--- config.mk ---
export PLATFORM = ihp-sg13g2
export DESIGN_NAME = event_encoder
export DESIGN_NICKNAME = d
export VERILOG_FILES = /design/src/rtl/event_encoder.sv
export SDC_FILE = /design/constraint.sdc
export NUM_CORES = 1
export LEC_CHECK = 0
export ABC_AREA = 1
export BUFFER_PORTS_ARGS = -buffer_cell sg13g2_buf_2
export CAP_MARGIN = 10
export CELL_PAD_IN_SITES_DETAIL_PLACEMENT = 1
export CELL_PAD_IN_SITES_GLOBAL_PLACEMENT = 2
export CORE_AREA = 18 18 81 84
export CTS_CLUSTER_DIAMETER = 150
export DETAILED_ROUTE_END_ITERATION = 10
export DIE_AREA = 0 0 99 102
export PLACE_DENSITY = 0.66
export SYNTH_ARGS = -nofsm -noshare
export SYNTH_HDL_FRONTEND = slang
export SYNTH_SLANG_ARGS = --single-unit
export TNS_END_PERCENT = 30
--- constraint.sdc ---
create_clock -name clk -period 0.8 [get_ports clk]
set_input_delay 0.16 -clock clk [delete_from_list [all_inputs] [get_ports clk]]
set_output_delay 0.16 -clock clk [all_outputs]
set_load 0.03 [all_outputs]
--- src/rtl/event_encoder.sv ---
// Registered priority encoder: captures event requests into a sticky pending
// register and issues one binary code per event over a valid/ready handshake.
module event_encoder #(
  parameter int N            = 4,
  parameter int CODE_W       = 2,
  parameter bit PRIORITY_MSB = 1'b1
) (
  input  logic              clk,
  input  logic              rst_n,
  input  logic              en,
  input  logic              clear_in,
  input  logic [N-1:0]      req_in,
  input  logic              ready_in,
  output logic [CODE_W-1:0] code_out,
  output logic              valid_out,
  output logic [N-1:0]      pending_out,
  output logic              overflow_out
);

  if (N < 2) begin : g_bad_n
    $error("event_encoder: N must be at least 2");
  end
  if (CODE_W != $clog2(N)) begin : g_bad_code_w
    $error("event_encoder: CODE_W must equal $clog2(N)");
  end

  // Winning index of v; the scan order makes the last hit the winner.
  function automatic logic [CODE_W-1:0] prio_sel(input logic [N-1:0] v);
    logic [CODE_W-1:0] r;
    r = {CODE_W{1'b0}};
    for (int i = 0; i < N; i++) begin
      if (PRIORITY_MSB) begin
        r = v[i] ? CODE_W'(i) : r;
      end else begin
        r = v[N-1-i] ? CODE_W'(N-1-i) : r;
      end
    end
    return r;
  endfunction

  function automatic logic [N-1:0] onehot(input logic [CODE_W-1:0] idx);
    logic [N-1:0] one;
    one = {{(N-1){1'b0}}, 1'b1};
    return one << idx;
  endfunction

  logic [N-1:0]      pending_r;
  logic [CODE_W-1:0] code_r;
  logic              valid_r;
  logic              overflow_r;

  logic [N-1:0]      new_s;
  logic [N-1:0]      avail_s;
  logic [CODE_W-1:0] sel_s;
  logic              can_load_s;
  logic              accept_s;

  // Next-event selection from captured plus newly arriving requests.
  always_comb begin
    new_s      = en ? req_in : {N{1'b0}};
    avail_s    = pending_r | new_s;
    sel_s      = prio_sel(avail_s);
    can_load_s = !valid_r || ready_in;
    accept_s   = valid_r && ready_in;
  end

  // Pending capture, code issue and overflow flag; clear_in drops even this cycle's requests.
  always_ff @(posedge clk or negedge rst_n) begin
    if (!rst_n) begin
      pending_r  <= {N{1'b0}};
      code_r     <= {CODE_W{1'b0}};
      valid_r    <= 1'b0;
      overflow_r <= 1'b0;
    end else if (clear_in) begin
      pending_r  <= {N{1'b0}};
      code_r     <= {CODE_W{1'b0}};
      valid_r    <= 1'b0;
      overflow_r <= 1'b0;
    end else begin
      overflow_r <= en && (|(req_in & pending_r));
      if (can_load_s && (avail_s != {N{1'b0}})) begin
        code_r    <= sel_s;
        valid_r   <= 1'b1;
        pending_r <= avail_s & ~onehot(sel_s);
      end else begin
        pending_r <= avail_s;
        code_r    <= code_r;
        // Reaching here with accept means nothing is left to issue.
        if (accept_s) begin
          valid_r <= 1'b0;
        end else begin
          valid_r <= valid_r;
        end
      end
    end
  end

  assign code_out     = code_r;
  assign valid_out    = valid_r;
  assign pending_out  = pending_r;
  assign overflow_out = overflow_r;

endmodule

Word-level counts from Yosys, hierarchy flattened

Cells that the tools add are included.

Shift-type cells: 1
Muxes and demuxes: 12
Bitwise logic cells: 4
Reductions and logical operators: 9

Operators with widths:

| operator            | number |
|---|---|
| $mux 4              | 3 |
| $and 4x4->4         | 2 |
| $mux 2              | 4 |
| $mux 1              | 5 |
| $not 4->4           | 1 |
| $or 4x4->4          | 1 |
| $reduce_bool 4->1   | 1 |
| $reduce_or 4->1     | 1 |
| $shl 1x2->4 const A | 1 |
| $logic_and 1x1->1   | 3 |
| $reduce_bool 3->1   | 1 |
| $reduce_bool 2->1   | 1 |
| $logic_not 1->1     | 1 |
| $logic_or 1x1->1    | 1 |

Register bits: 8
Output and inout port bits: 8
Logic and storage cells: 30

Logic depth before layout (Yosys ltp)

Gate-level depths: netlist (run 1).

Depth in word-level cells: 10
Depth in mapped cells: 7

Worst setup path before layout (run 1)

No wires, ideal clock.

Path kind: reg2reg
Start point: reg pending_r[2], in the netlist pending_out[2]
End point: reg pending_r[3], in the netlist pending_out[3]
Setup time: 0.118 ns
Data arrival time: 0.742 ns
Data required time: 0.682 ns
Path slack: -0.060 ns
Cell stages (with the launch flop): 6
Buffers on the path: 0
Cells stage by stage: dfrbpq_1 nand2b_2 nor2_2 nand3_1 nand2_2 and3_1

Longest elaborated chain between the ends: 8
Elaborated cells on any way between the ends: 10
Those cells by class: 1 x shift; 4 x mux; 3 x bitwise; 2 x reduce/logical

RTL lines:

| item                   | RTL line | source |
|---|---|---|
| from (decl)            | 47       | `logic [N-1:0] pending_r;` |
| from (signal assigned) | 70       | `pending_r <= {N{1'b0}};` |
| from (signal assigned) | 75       | `pending_r <= {N{1'b0}};` |
| from (signal assigned) | 84       | `pending_r <= avail_s & ~onehot(sel_s);` |
| $or 4x4->4 (*)         | 61       | `avail_s = pending_r \| new_s;` |
| $mux 2 (2 in a row)    | 33       | `r = v[i] ? CODE_W'(i) : r;` |
| $shl 1x2->4            | 44       | `return one << idx;` |
| $not 4->4              | 84       |  |
| $and 4x4->4            | 84       |  |
| $mux 4 (*)             | 81       | `if (can_load_s && (avail_s != {N{1'b0}})) begin` |
| $mux 4 (*)             | 74       | `end else if (clear_in) begin` |

Every way passes the cells marked *; elsewhere a longest branch is shown, timed or not.
A chain may end at the register's enable or synchronous reset.

Worst setup path after layout (run 1)

Start point: reg pending_r[2], in the netlist pending_out[2]
End point: reg code_r[1], in the netlist code_out[1]

Longest elaborated chain between the ends: 5
Elaborated cells on any way between the ends: 8
Those cells by class: 4 x mux; 1 x bitwise; 3 x reduce/logical

RTL lines:

| item                 | RTL line | source |
|---|---|---|
| $or 4x4->4 (*)       | 61       |  |
| $mux 2 (2 in a row)  | 33       |  |
| $mux 2               | 81       |  |
| $mux 2               | 74       |  |
| to (signal assigned) | 76       | `code_r <= {CODE_W{1'b0}};` |
| to (signal assigned) | 82       | `code_r <= sel_s;` |
| to (signal assigned) | 87       | `code_r <= code_r;` |
| to (decl)            | 48       | `logic [CODE_W-1:0] code_r;` |

Every way passes the cells marked *; elsewhere a longest branch is shown, timed or not. The select of a mux whose other input is x is not followed.

==> summary.md, run 1 <==
| Metric | Value |
|---|---|
| Setup TNS | `-0.06249 ns` |
| Share of layout cells above drive strength 1 | `a little under two fifths` |
| Max Fclk | `approximately 1200 MHz` |
| Setup ws final | `-0.02595 ns` |
| PD cells | `between 900 and 1000 nW/µm²` |
| WL per Instance | `~21 µm` |
| Syn_nets | `56` |
| Clock transition at path regs | `around 0.050 ns` |
| H-tree level count | `1` |
| CP startpoint kind | `flop` |
| Depth of the most critical reg-to-reg path | `6` |
| Ant diodes | `0` |
| Fin. Hold Viols | `0` |
| Root Buffer | `buf_2` |
| Violated checks | `setup timing` |
| Compound-cell area share of the yosys netlist | `around 6.8%` |
| TritonCTS clock tree | `built` |
| Final Cycle Share | `103.2%` |
| GPL Wtd Cong | `roughly 0.48` |
| Total power | `approximately 960 µW` |
| Clock sinks | `8` |
| Inst Count DP | `75` |
| Hold path depth | `2` |
| Min Hold Slack | `~0.14 ns` |
| DRT iter0 DRCs | `15` |
| First-pass GRT wire length | `approximately 2600 µm` |
| DP Worst Slack | `-0.08569 ns` |
| N_taps | `0` |
| Fillers | `314` |
| Input/output buffers | `16` |
| CP Max Fanout | `3` |
| Count of cell types in the netlist | `17` |
| Final ANT Viol Nets | `0` |
| I/O pins | `17` |
| Post-route insts no fill | `79` |
| Final instance area | `slightly above 1000 µm²` |
| Die width | `just under 100 µm` |
| Final worst path period need | `between 0.8 and 0.9 ns` |
| Routed Metal2 length | `between 800 and 900 µm` |
| Via-to-Cell Ratio | `just over 5` |
| Full die area | `just over 10,000 µm²` |
| Kind of critical path | `reg -> reg` |
| Post-synthesis sequential area ratio | `roughly 53%` |
| Maximum VDD drop | `around 0.011 V` |
| Setup bufs post-CTS | `0` |
| Max Transition Viols Final | `0` |
| Avg Synthesized Cell Area | `~16 µm²` |
| Worst slew margin | `94.19%` |
| Total GRT Usage | `2.493%` |
| Max-Cap Viols | `0` |
| Clk buf depth | `2` |
| Setup Viol. Count Final | `4` |
| Slew @ Worst Pin | `between 0.1 and 0.15 ns` |
| Cts bufs inserted | `3` |
| Die height | `~100 µm` |
| Final WL | `~1700 µm` |
| Class of the worst hold path | `in -> reg` |
| Cell Area, Placed | `979.8 µm²` |
| Worst Skew | `roughly 0.0050 ns` |
| Synthesized cell area | `about 740 µm²` |
| RSZ-0062 raised after global routing | `yes` |
| Mapped Cells | `47` |
| Initial Utilization | `18.51%` |
| Total grt overflow | `0` |
| Post-DP HPWL | `between 1000 and 1500 µm` |
| Rows | `17` |
| Via count of the routed design | `400` |
| Multiplexer share of the synthesized area | `0%` |
| Post-synthesis xor/xnor area fraction | `0%` |
| Hold-fix buffers, CTS | `0` |
| Max-fanout violation count | `0` |
| Drt pass-1 iters | `3` |
| Initial antenna violation count | `0` |
| Utilization of the core after routing | `between 20 and 30%` |
| Area of the core | `between 4000 and 5000 µm²` |
| Yosys reg bits | `8` |
| Largest net degree at the start of global routing | `9` |
| CP Data Arrival Time | `~0.86 ns` |
| CP Capture Type | `flop` |
| Outcome | `complete, but fails checks` |
| Post-CTS sizing | `0` |
| DR WL Metal3 | `slightly above 800 µm` |
| Main combinational cell family by area after synthesis | `simple AND/OR/NAND/NOR gates` |
| Post-synthesis simple-gate area fraction | `roughly 36%` |
| Warnings, synthesis | `1` |
| Residual DRC | `0` |
| Required @ worst endpoint | `around 0.83 ns` |
| DR WL Metal4 | `2 µm` |
| Leak | `roughly 180 nW` |
| Final nets | `approximately 90` |
| Clock Latency Late Sink | `roughly 0.16 ns` |
| Vias in the first global route | `448` |
| Synth-to-Final Area Change | `36.67%` |
==> synth_stat cells <==
master | instances | share of area (%)
nand2b_2 | 2 | 3.9
nor3_1 | 1 | 1.2
and3_1 | 1 | 1.7
nor2_2 | 1 | 1.5
nor2_1 | 3 | 2.9
nand4_1 | 1 | 1.5
nand3_1 | 4 | 4.9
dfrbpq_1 | 8 | 53
nor2b_1 | 2 | 2.4
a221oi_1 | 1 | 2.0
o21ai_1 | 2 | 2.4
nand2_2 | 4 | 5.9
nand2_1 | 7 | 6.8
a21oi_1 | 2 | 2.4
nand2b_1 | 3 | 3.7
inv_2 | 1 | 0.98
inv_1 | 4 | 2.9
==> routing by layer <==
layer | part of all wire, % | track usage [%]
Metal2 | 50 | 5.642
Metal3 | 50 | 4.422
Metal4 | 0.12 | 0
Metal5 | 0 | 0
==> flip-flops by register name, summed over array words and instances (netlist names) <==
signal        flops
code_out          2
pending_out       4
valid_out         1
overflow_out      1
==> where the power goes <==
group / switching (mW) / internal, mW
logic: 0.107 / 0.0788
clock network: 0.0922 / 0.0882
registers: 0.00962 / 0.581
==> critical path: stages, from the launching register on <==
cell      delay (ns)
dfrbpq_2        0.19
nand2b_2        0.11
nor2_2          0.06
nand3_1         0.14
nand3_1         0.09
nand2_2         0.06
nor2b_1         0.06
==> kinds of logic after synthesis <==
family | after synthesis
and+or+nand+nor | 29
DFF | 8
AOI/OAI and AO/OA | 5
buffers and inverters | 5
==> path summary, 6_finish.rpt <==
kind                                 from              to  slack, ns
setup / recovery           pending_out[2]     code_out[1]      -0.03
setup reg to reg           pending_out[2]     code_out[1]      -0.03
hold / removal                   clear_in    overflow_out       0.14
min in group asynchronous           rst_n       valid_out       0.26
hold reg to reg               code_out[0]     code_out[0]       0.31
max in group asynchronous           rst_n  pending_out[1]       0.51
==> area by class of cell <==
cell class              count  area, µm²  share of cell area, %
repair buffers             28      232.2                  22.90
inverters                   5      29.03                  2.862
clock buffers               4      34.47                  3.399
flip-flops and latches      8      397.4                  39.18
multi-input cells          34      321.1                  31.66
==> cell usage in the layout, fill, tap and decap left out, drive strengths merged <==
cell type	count
nor3	1
nand4	1
buf	32
dfrbpq	8
nand2	11
nand2b	5
o21ai	2
a221oi	1
nor2b	2
nand3	4
inv	5
nor2	4
a21oi	2
and3	1
Note: power is estimated with default switching activity, not from simulation.
==> run 2, diff against run 1 <==
--- a/config.mk
+++ b/config.mk
@@ -14,7 +14,7 @@
 export CTS_CLUSTER_DIAMETER = 150
 export DETAILED_ROUTE_END_ITERATION = 10
 export DIE_AREA = 0 0 99 102
-export PLACE_DENSITY = 0.66
+export PLACE_DENSITY = 0.64
 export SYNTH_ARGS = -nofsm -noshare
 export SYNTH_HDL_FRONTEND = slang
 export SYNTH_SLANG_ARGS = --single-unit
==> constraint.sdc (replaced) <==
create_clock -name clk -period 1 [get_ports clk]
set_input_delay 0.2 -clock clk [delete_from_list [all_inputs] [get_ports clk]]
set_output_delay 0.2 -clock clk [all_outputs]
set_load 0.03 [all_outputs]
==> run 2 against run 1 <==
Compared with the run above:
- the flow now finishes without violations
- die area unchanged
- power down 23%
- utilization down 2.1 points
- largest power group unchanged
- sequential share of layout area up 3.0 points
- non-clock buffer count down 10
- register-to-register slack better by 0.12 ns
- worst hold slack better by 0.050 ns
==> summary.md, run 2 (synthesis results as in run 1) <==
| Metric | Value |
|---|---|
| CP Capture Type | `flop` |
| I/O pins | `17 (unchanged)` |
| Setup Viol. Count Final | `0 (-4)` |
| Cts bufs inserted | `3 (unchanged)` |
| Clk buf depth | `2 (unchanged)` |
| Commonest non-fill, non-tap cell in the layout | `buf_2` |
| Final ANT Viol Nets | `0 (unchanged)` |
| Maximum VDD drop | `0.002660 V (-76%)` |
| WL per Instance | `23.32 µm (+11%)` |
| CP Data Arrival Time | `0.93 ns (+0.07 ns)` |
| Commonest cells after routing, fill and taps aside | `19 x buf_2, 8 x dfrbpq_1, 7 x nand2_1` |
| Leak | `188.4 nW (+3.6%)` |
| Crit path cell chain | `nand2b_2 > nor2_2 > nand3_1 > nand3_1 > nand2_2 > nor2b_1` |
| Area of the core | `4010 µm² (unchanged)` |
| Class of the worst hold path | `in -> reg` |
| Rows | `17 (unchanged)` |
| Max Transition Viols Final | `0 (unchanged)` |
| Required @ worst endpoint | `1.03 ns (+0.20 ns)` |
| Vias in the first global route | `406 (-9.4%)` |
| Min Hold Slack | `0.1879 ns (+0.04972 ns)` |
| Via count of the routed design | `360 (-10%)` |
| Delay of the slowest critical-path stage | `0.20 ns (about the same)` |
| Ant diodes | `0 (unchanged)` |
| Initial antenna violation count | `0 (unchanged)` |
| Clock sinks | `8 (unchanged)` |
| Most used cell, CP | `nand3_1` |
| Max Fclk | `1106 MHz (-8.6%)` |
| Die width | `99 µm (unchanged)` |
| Worst Hold Launch | `clear_in` |
| CP Buf/Inv Count | `0 (unchanged)` |
| Die height | `102 µm (unchanged)` |
| DRT iter0 DRCs | `15 (unchanged)` |
| Residual DRC | `0 (unchanged)` |
| Clock transition at path regs | `0.05 ns (about the same)` |
| Worst slew margin | `93.64% (-0.56 points)` |
| Post-DP HPWL | `1278 µm (-7.5%)` |
| Initial Utilization | `18.51% (unchanged)` |
| CP startpoint kind | `flop` |
| Slew @ Worst Pin | `0.1596 ns (+0.01392 ns)` |
| Full die area | `10,100 µm² (unchanged)` |
| CP Max Fanout | `4 (+1)` |
| Final nets | `79 (-11%)` |
| Via-to-Cell Ratio | `5.294 (+4.6%)` |
| TritonCTS clock tree | `built` |
| H-tree level count | `1 (unchanged)` |
| GPL Wtd Cong | `0.4716 (-1.7%)` |
| Kind of critical path | `reg -> reg` |
| Drt pass-1 iters | `4 (+1)` |
| Outcome | `completed` |
| Total GRT Usage | `2.420% (-0.073 points)` |
| Largest net degree at the start of global routing | `9 (unchanged)` |
| Final worst path period need | `0.9040 ns (+0.07810 ns)` |
| Root Buffer | `buf_2` |
| Max-Cap Viols | `0 (unchanged)` |
| CP delay by family, top | `simple AND/OR/NAND/NOR gates` |
| Final WL | `1586 µm (-4.7%)` |
| Worst Skew | `0.001113 ns (-0.003909 ns)` |
| RSZ-0062 raised after global routing | `no` |
| Synth-to-Final Area Change | `25.18%` |
| Final Cycle Share | `90.40% (-13 points)` |
| Share of layout cells above drive strength 1 | `39.71% (+1.7 points)` |
| Setup TNS | `0 ns (+0.06249 ns)` |
| Clock Latency Late Sink | `0.15 ns (about the same)` |
| Fin. Hold Viols | `0 (unchanged)` |
| Max-fanout violation count | `0 (unchanged)` |
| Critical Path Source | `pending_out[2]` |
| Post-CTS sizing | `0 (unchanged)` |
| N_taps | `0 (unchanged)` |
| Total grt overflow | `0 (unchanged)` |
| PD cells | `791.7 nW/µm² (-16%)` |
| Max reg flops | `4 (unchanged)` |
| First-pass GRT wire length | `2498 µm (-3.1%)` |
| Total power | `735.5 µW (-23%)` |
| CP max-delay cell | `dfrbpq_1` |
| Input/output buffers | `16 (unchanged)` |
| Critical R2R Launch | `pending_out[2]` |
-- run 2: timing repair --
| action | 4_1_cts | 5_1_grt |
|---|---|---|
| endpoints found under the setup margin | 0 | 1 |
| hold buffers | 0 | 0 |
| setup buffers | 0 | 1 |
-- run 2: final timing paths --
| path | to | slack [ns] | depth (start not counted) |
|---|---|---|---|
| min reg2reg | code_out[0] | 0.30 | 2 |
| max | code_out[1] | 0.1 | 6 |
| min | overflow_out | 0.19 | 2 |
| min in group asynchronous | valid_out | 0.31 | 1 |
| max in group asynchronous | pending_out[1] | 0.67 | 1 |
| max reg2reg | code_out[1] | 0.1 | 6 |
-- run 2: where the power goes --
part,internal [mW],switching [mW]
Clock,0.0593,0.0681
Sequential,0.463,0.00884
Combinational,0.0550,0.0808
Total,0.578,0.158
-- run 2: through the flow --
step / cell area (µm²) / setup WS, ns / std cells / utilization (%)
floorplan: 742.1 / 0.1404 / 47 / -
global placement: 894.5 / 0.06291 / 64 / 22.31
detailed placement: 894.5 / 0.05054 / 64 / 22.31
CTS: 921.7 / 0.08895 / 67 / 22.99
global route: 929.0 / 0.01405 / 68 / 23.17
finish: 929.0 / 0.09595 / 68 / 23.17
-- run 2: layer usage --
layer	routed length [µm]	global-route usage (%)
Metal3	768	4.162
Metal5	0	0
Metal2	807	5.642
Metal4	10	0
-- run 2: layout make-up --
class | instances | area, µm²
repair buffers | 18 | 159.7
inverters | 5 | 29.03
flip-flops and latches | 8 | 391.9
fillers | 315 | 3081
clock buffers | 3 | 27.22
multi-input cells | 34 | 321.1
==> run 3, diff against run 2 <==
--- a/config.mk
+++ b/config.mk
@@ -11,6 +11,7 @@
 export CELL_PAD_IN_SITES_DETAIL_PLACEMENT = 1
 export CELL_PAD_IN_SITES_GLOBAL_PLACEMENT = 2
 export CORE_AREA = 18 18 81 84
+export CTS_BUF_LIST = sg13g2_buf_16
 export CTS_CLUSTER_DIAMETER = 150
 export DETAILED_ROUTE_END_ITERATION = 10
 export DIE_AREA = 0 0 99 102
==> constraint.sdc (replaced) <==
create_clock -name clk -period 1.1 [get_ports clk]
set_input_delay 0.22 -clock clk [delete_from_list [all_inputs] [get_ports clk]]
set_output_delay 0.22 -clock clk [all_outputs]
set_load 0.03 [all_outputs]
==> run 3 against run 2 <==
Compared with the run above:
- register-to-register slack improved by 0.15 ns
- combinational power is 10% lower
- clock skew down 0.00094 ns
- sequential power decreased by 8.5%
- largest power group is now the clock network
==> summary.md, run 3 (synthesis results as in run 1) <==
| Metric | Value |
|---|---|
| WL per Instance | `23.84 µm (+2.2%)` |
| Metal2 Use GR | `6.394% (+0.75 points)` |
| Total power | `1.052 mW (+43%)` |
| First-pass GRT wire length | `2584 µm (+3.4%)` |
| Class of the worst hold path | `in -> reg` |
| Most used cell, CP | `nand2_2` |
| Drt pass-1 iters | `3 (-1)` |
| CP Data Arrival Time | `0.85 ns (-0.08 ns)` |
| I/O pins | `17 (unchanged)` |
| Final nets | `78 (-1.3%)` |
| Max-Cap Viols | `0 (unchanged)` |
| Clock Latency Late Sink | `0.12 ns (-0.03 ns)` |
| Worst Skew | `0.0001772 ns (-0.0009362 ns)` |
| Comb power frac | `11.6% (-6.9 points)` |
| Full die area | `10,100 µm² (unchanged)` |
| Net Switching | `183.2 µW (+16%)` |
| CP Max Fanout | `6 (+2)` |
| CP delay by family, top | `simple AND/OR/NAND/NOR gates` |
| Root Buffer | `buf_16` |
| Rows | `17 (unchanged)` |
| Input/output buffers | `16 (unchanged)` |
| Clk buf depth | `2 (unchanged)` |
| Total grt overflow | `0 (unchanged)` |
| TritonCTS clock tree | `built` |
| Die height | `102 µm (unchanged)` |
| Setup bufs post-CTS | `0 (unchanged)` |
| Total GRT Usage | `2.639% (+0.22 points)` |
| Initial Utilization | `18.51% (unchanged)` |
| Worst slew margin | `93.72% (about the same)` |
| RSZ-0062 raised after global routing | `no` |
| Via count of the routed design | `350 (-2.8%)` |
| Metal3 GRT Util | `4.348% (+0.19 points)` |
| Leak | `186.8 nW (-0.87%)` |
| Final ANT Viol Nets | `0 (unchanged)` |
| Max Fclk | `~1200 MHz` |
| Initial antenna violation count | `0 (unchanged)` |
| Largest net degree at the start of global routing | `9 (unchanged)` |
| Metal4 usage | `0% (unchanged)` |
| Post-CTS sizing | `0 (unchanged)` |
| Ant diodes | `0 (unchanged)` |
| Die width | `99 µm (unchanged)` |
| CP Capture Type | `flop` |
| CP startpoint kind | `input port` |
| Commonest cells after routing, fill and taps aside | `16 x buf_2, 8 x dfrbpq_1, 7 x nand2_1` |
| Vias in the first global route | `420 (+3.4%)` |
| DRT iter0 DRCs | `14 (-1)` |
| Setup Viol. Count Final | `0 (unchanged)` |
| GR peak layer | `Metal2` |
| Slew @ Worst Pin | `0.1573 ns (-0.002246 ns)` |
| Final WL | `1597 µm (+0.69%)` |
| Kind of critical path | `in -> reg` |
| Clock sinks | `8 (unchanged)` |
| N_taps | `0 (unchanged)` |
| Required @ worst endpoint | `1.10 ns (+0.07 ns)` |
| Net Sw Frac | `17.41% (-4.0 points)` |
| Max Transition Viols Final | `0 (unchanged)` |
| Fin. Hold Viols | `0 (unchanged)` |
| Internal power | `869.0 µW (+50%)` |
| Clock transition at path regs | `0.02 ns (-0.03 ns)` |
| Synth-to-Final Area Change | `38.88%` |
| H-tree level count | `1 (unchanged)` |
| Final Cycle Share | `between 70% and 80%` |
| Hold-fix buffers, CTS | `0 (unchanged)` |
| Maximum VDD drop | `0.006418 V (+140%)` |
| Share of layout cells above drive strength 1 | `40.30% (+0.59 points)` |
| Max reg flops | `4 (unchanged)` |
| Clock power frac | `47.4% (+30 points)` |
| Outcome | `completed` |
| CP Buf/Inv Count | `1 (+1)` |
| PD cells | `1021 nW/µm² (+29%)` |
| Max-fanout violation count | `0 (unchanged)` |
| Commonest non-fill, non-tap cell in the layout | `buf_2` |
| Final worst path period need | `0.8541 ns` |
| CP max-delay cell | `nand3_1` |
| Via-to-Cell Ratio | `5.224 (-1.3%)` |
| Crit path cell chain | `buf_2 > nand2_2 > nand2_2 > nor2_2 > nand3_1 > nand2_2 > nand3_1 > nand2_1` |
| GPL Wtd Cong | `0.4751 (+0.74%)` |
| Area of the core | `4010 µm² (unchanged)` |
| Flop pwr share | `41.0% (-23 points)` |
| Delay of the slowest critical-path stage | `0.15 ns (-0.05 ns)` |
| Residual DRC | `0 (unchanged)` |
| Post-DP HPWL | `1308 µm (+2.3%)` |
| Setup TNS | `0 ns (unchanged)` |
| Cts bufs inserted | `3 (unchanged)` |
-- run 3: path summary, 6_finish.rpt --
| kind | start | end | slack [ns] | cells after the start |
|---|---|---|---|---|
| max in group asynchronous | rst_n | pending_out[3] | 0.72 | 1 |
| setup / recovery | en | code_out[0] | 0.25 | 8 |
| hold / removal | clear_in | overflow_out | 0.24 | 2 |
| hold reg to reg | code_out[0] | code_out[0] | 0.29 | 2 |
| min in group asynchronous | rst_n | code_out[0] | 0.36 | 1 |
| setup reg to reg | pending_out[2] | code_out[0] | 0.25 | 6 |
-- run 3: metrics by stage --
step                      instance area (µm²)  hold slack [ns]  util, %  worst slack [ns]  std cells
after global routing                     1031           0.2486    25.70            0.1315         67
after floorplan                         742.1           0.2781        -            0.2404         47
after CTS                                1031           0.2420    25.70            0.2433         67
after detailed placement                894.5           0.2953    22.31            0.1201         64
after global placement                  894.5           0.2878    22.31            0.1496         64
final                                    1031           0.2439    25.70            0.2459         67
-- run 3: power groups by stage --
stage | Sequential, mW | Combinational (mW) | Clock (mW)
CTS | 0.432 | 0.125 | 0.504
detailed placement | 0.435 | 0.124 | 0
finish | 0.432 | 0.122 | 0.499
floorplan | 0.456 | 0.0531 | 0
global route | 0.433 | 0.138 | 0.520
global placement | 0.434 | 0.124 | 0
-- run 3: final cells by class --
cell class,instances,area [µm²]
fill,301,2979
timing repair buffer,17,152.4
multi-input combinational,34,321.1
clock buffer,3,136.1
inverter,5,29.03
sequential,8,391.9
-- run 3: per-layer routing --
layer	up-vias	routed length [µm]
Metal5	-	0
Metal4	0	0
Metal3	0	760
Metal2	150	837
Metal1	200	-
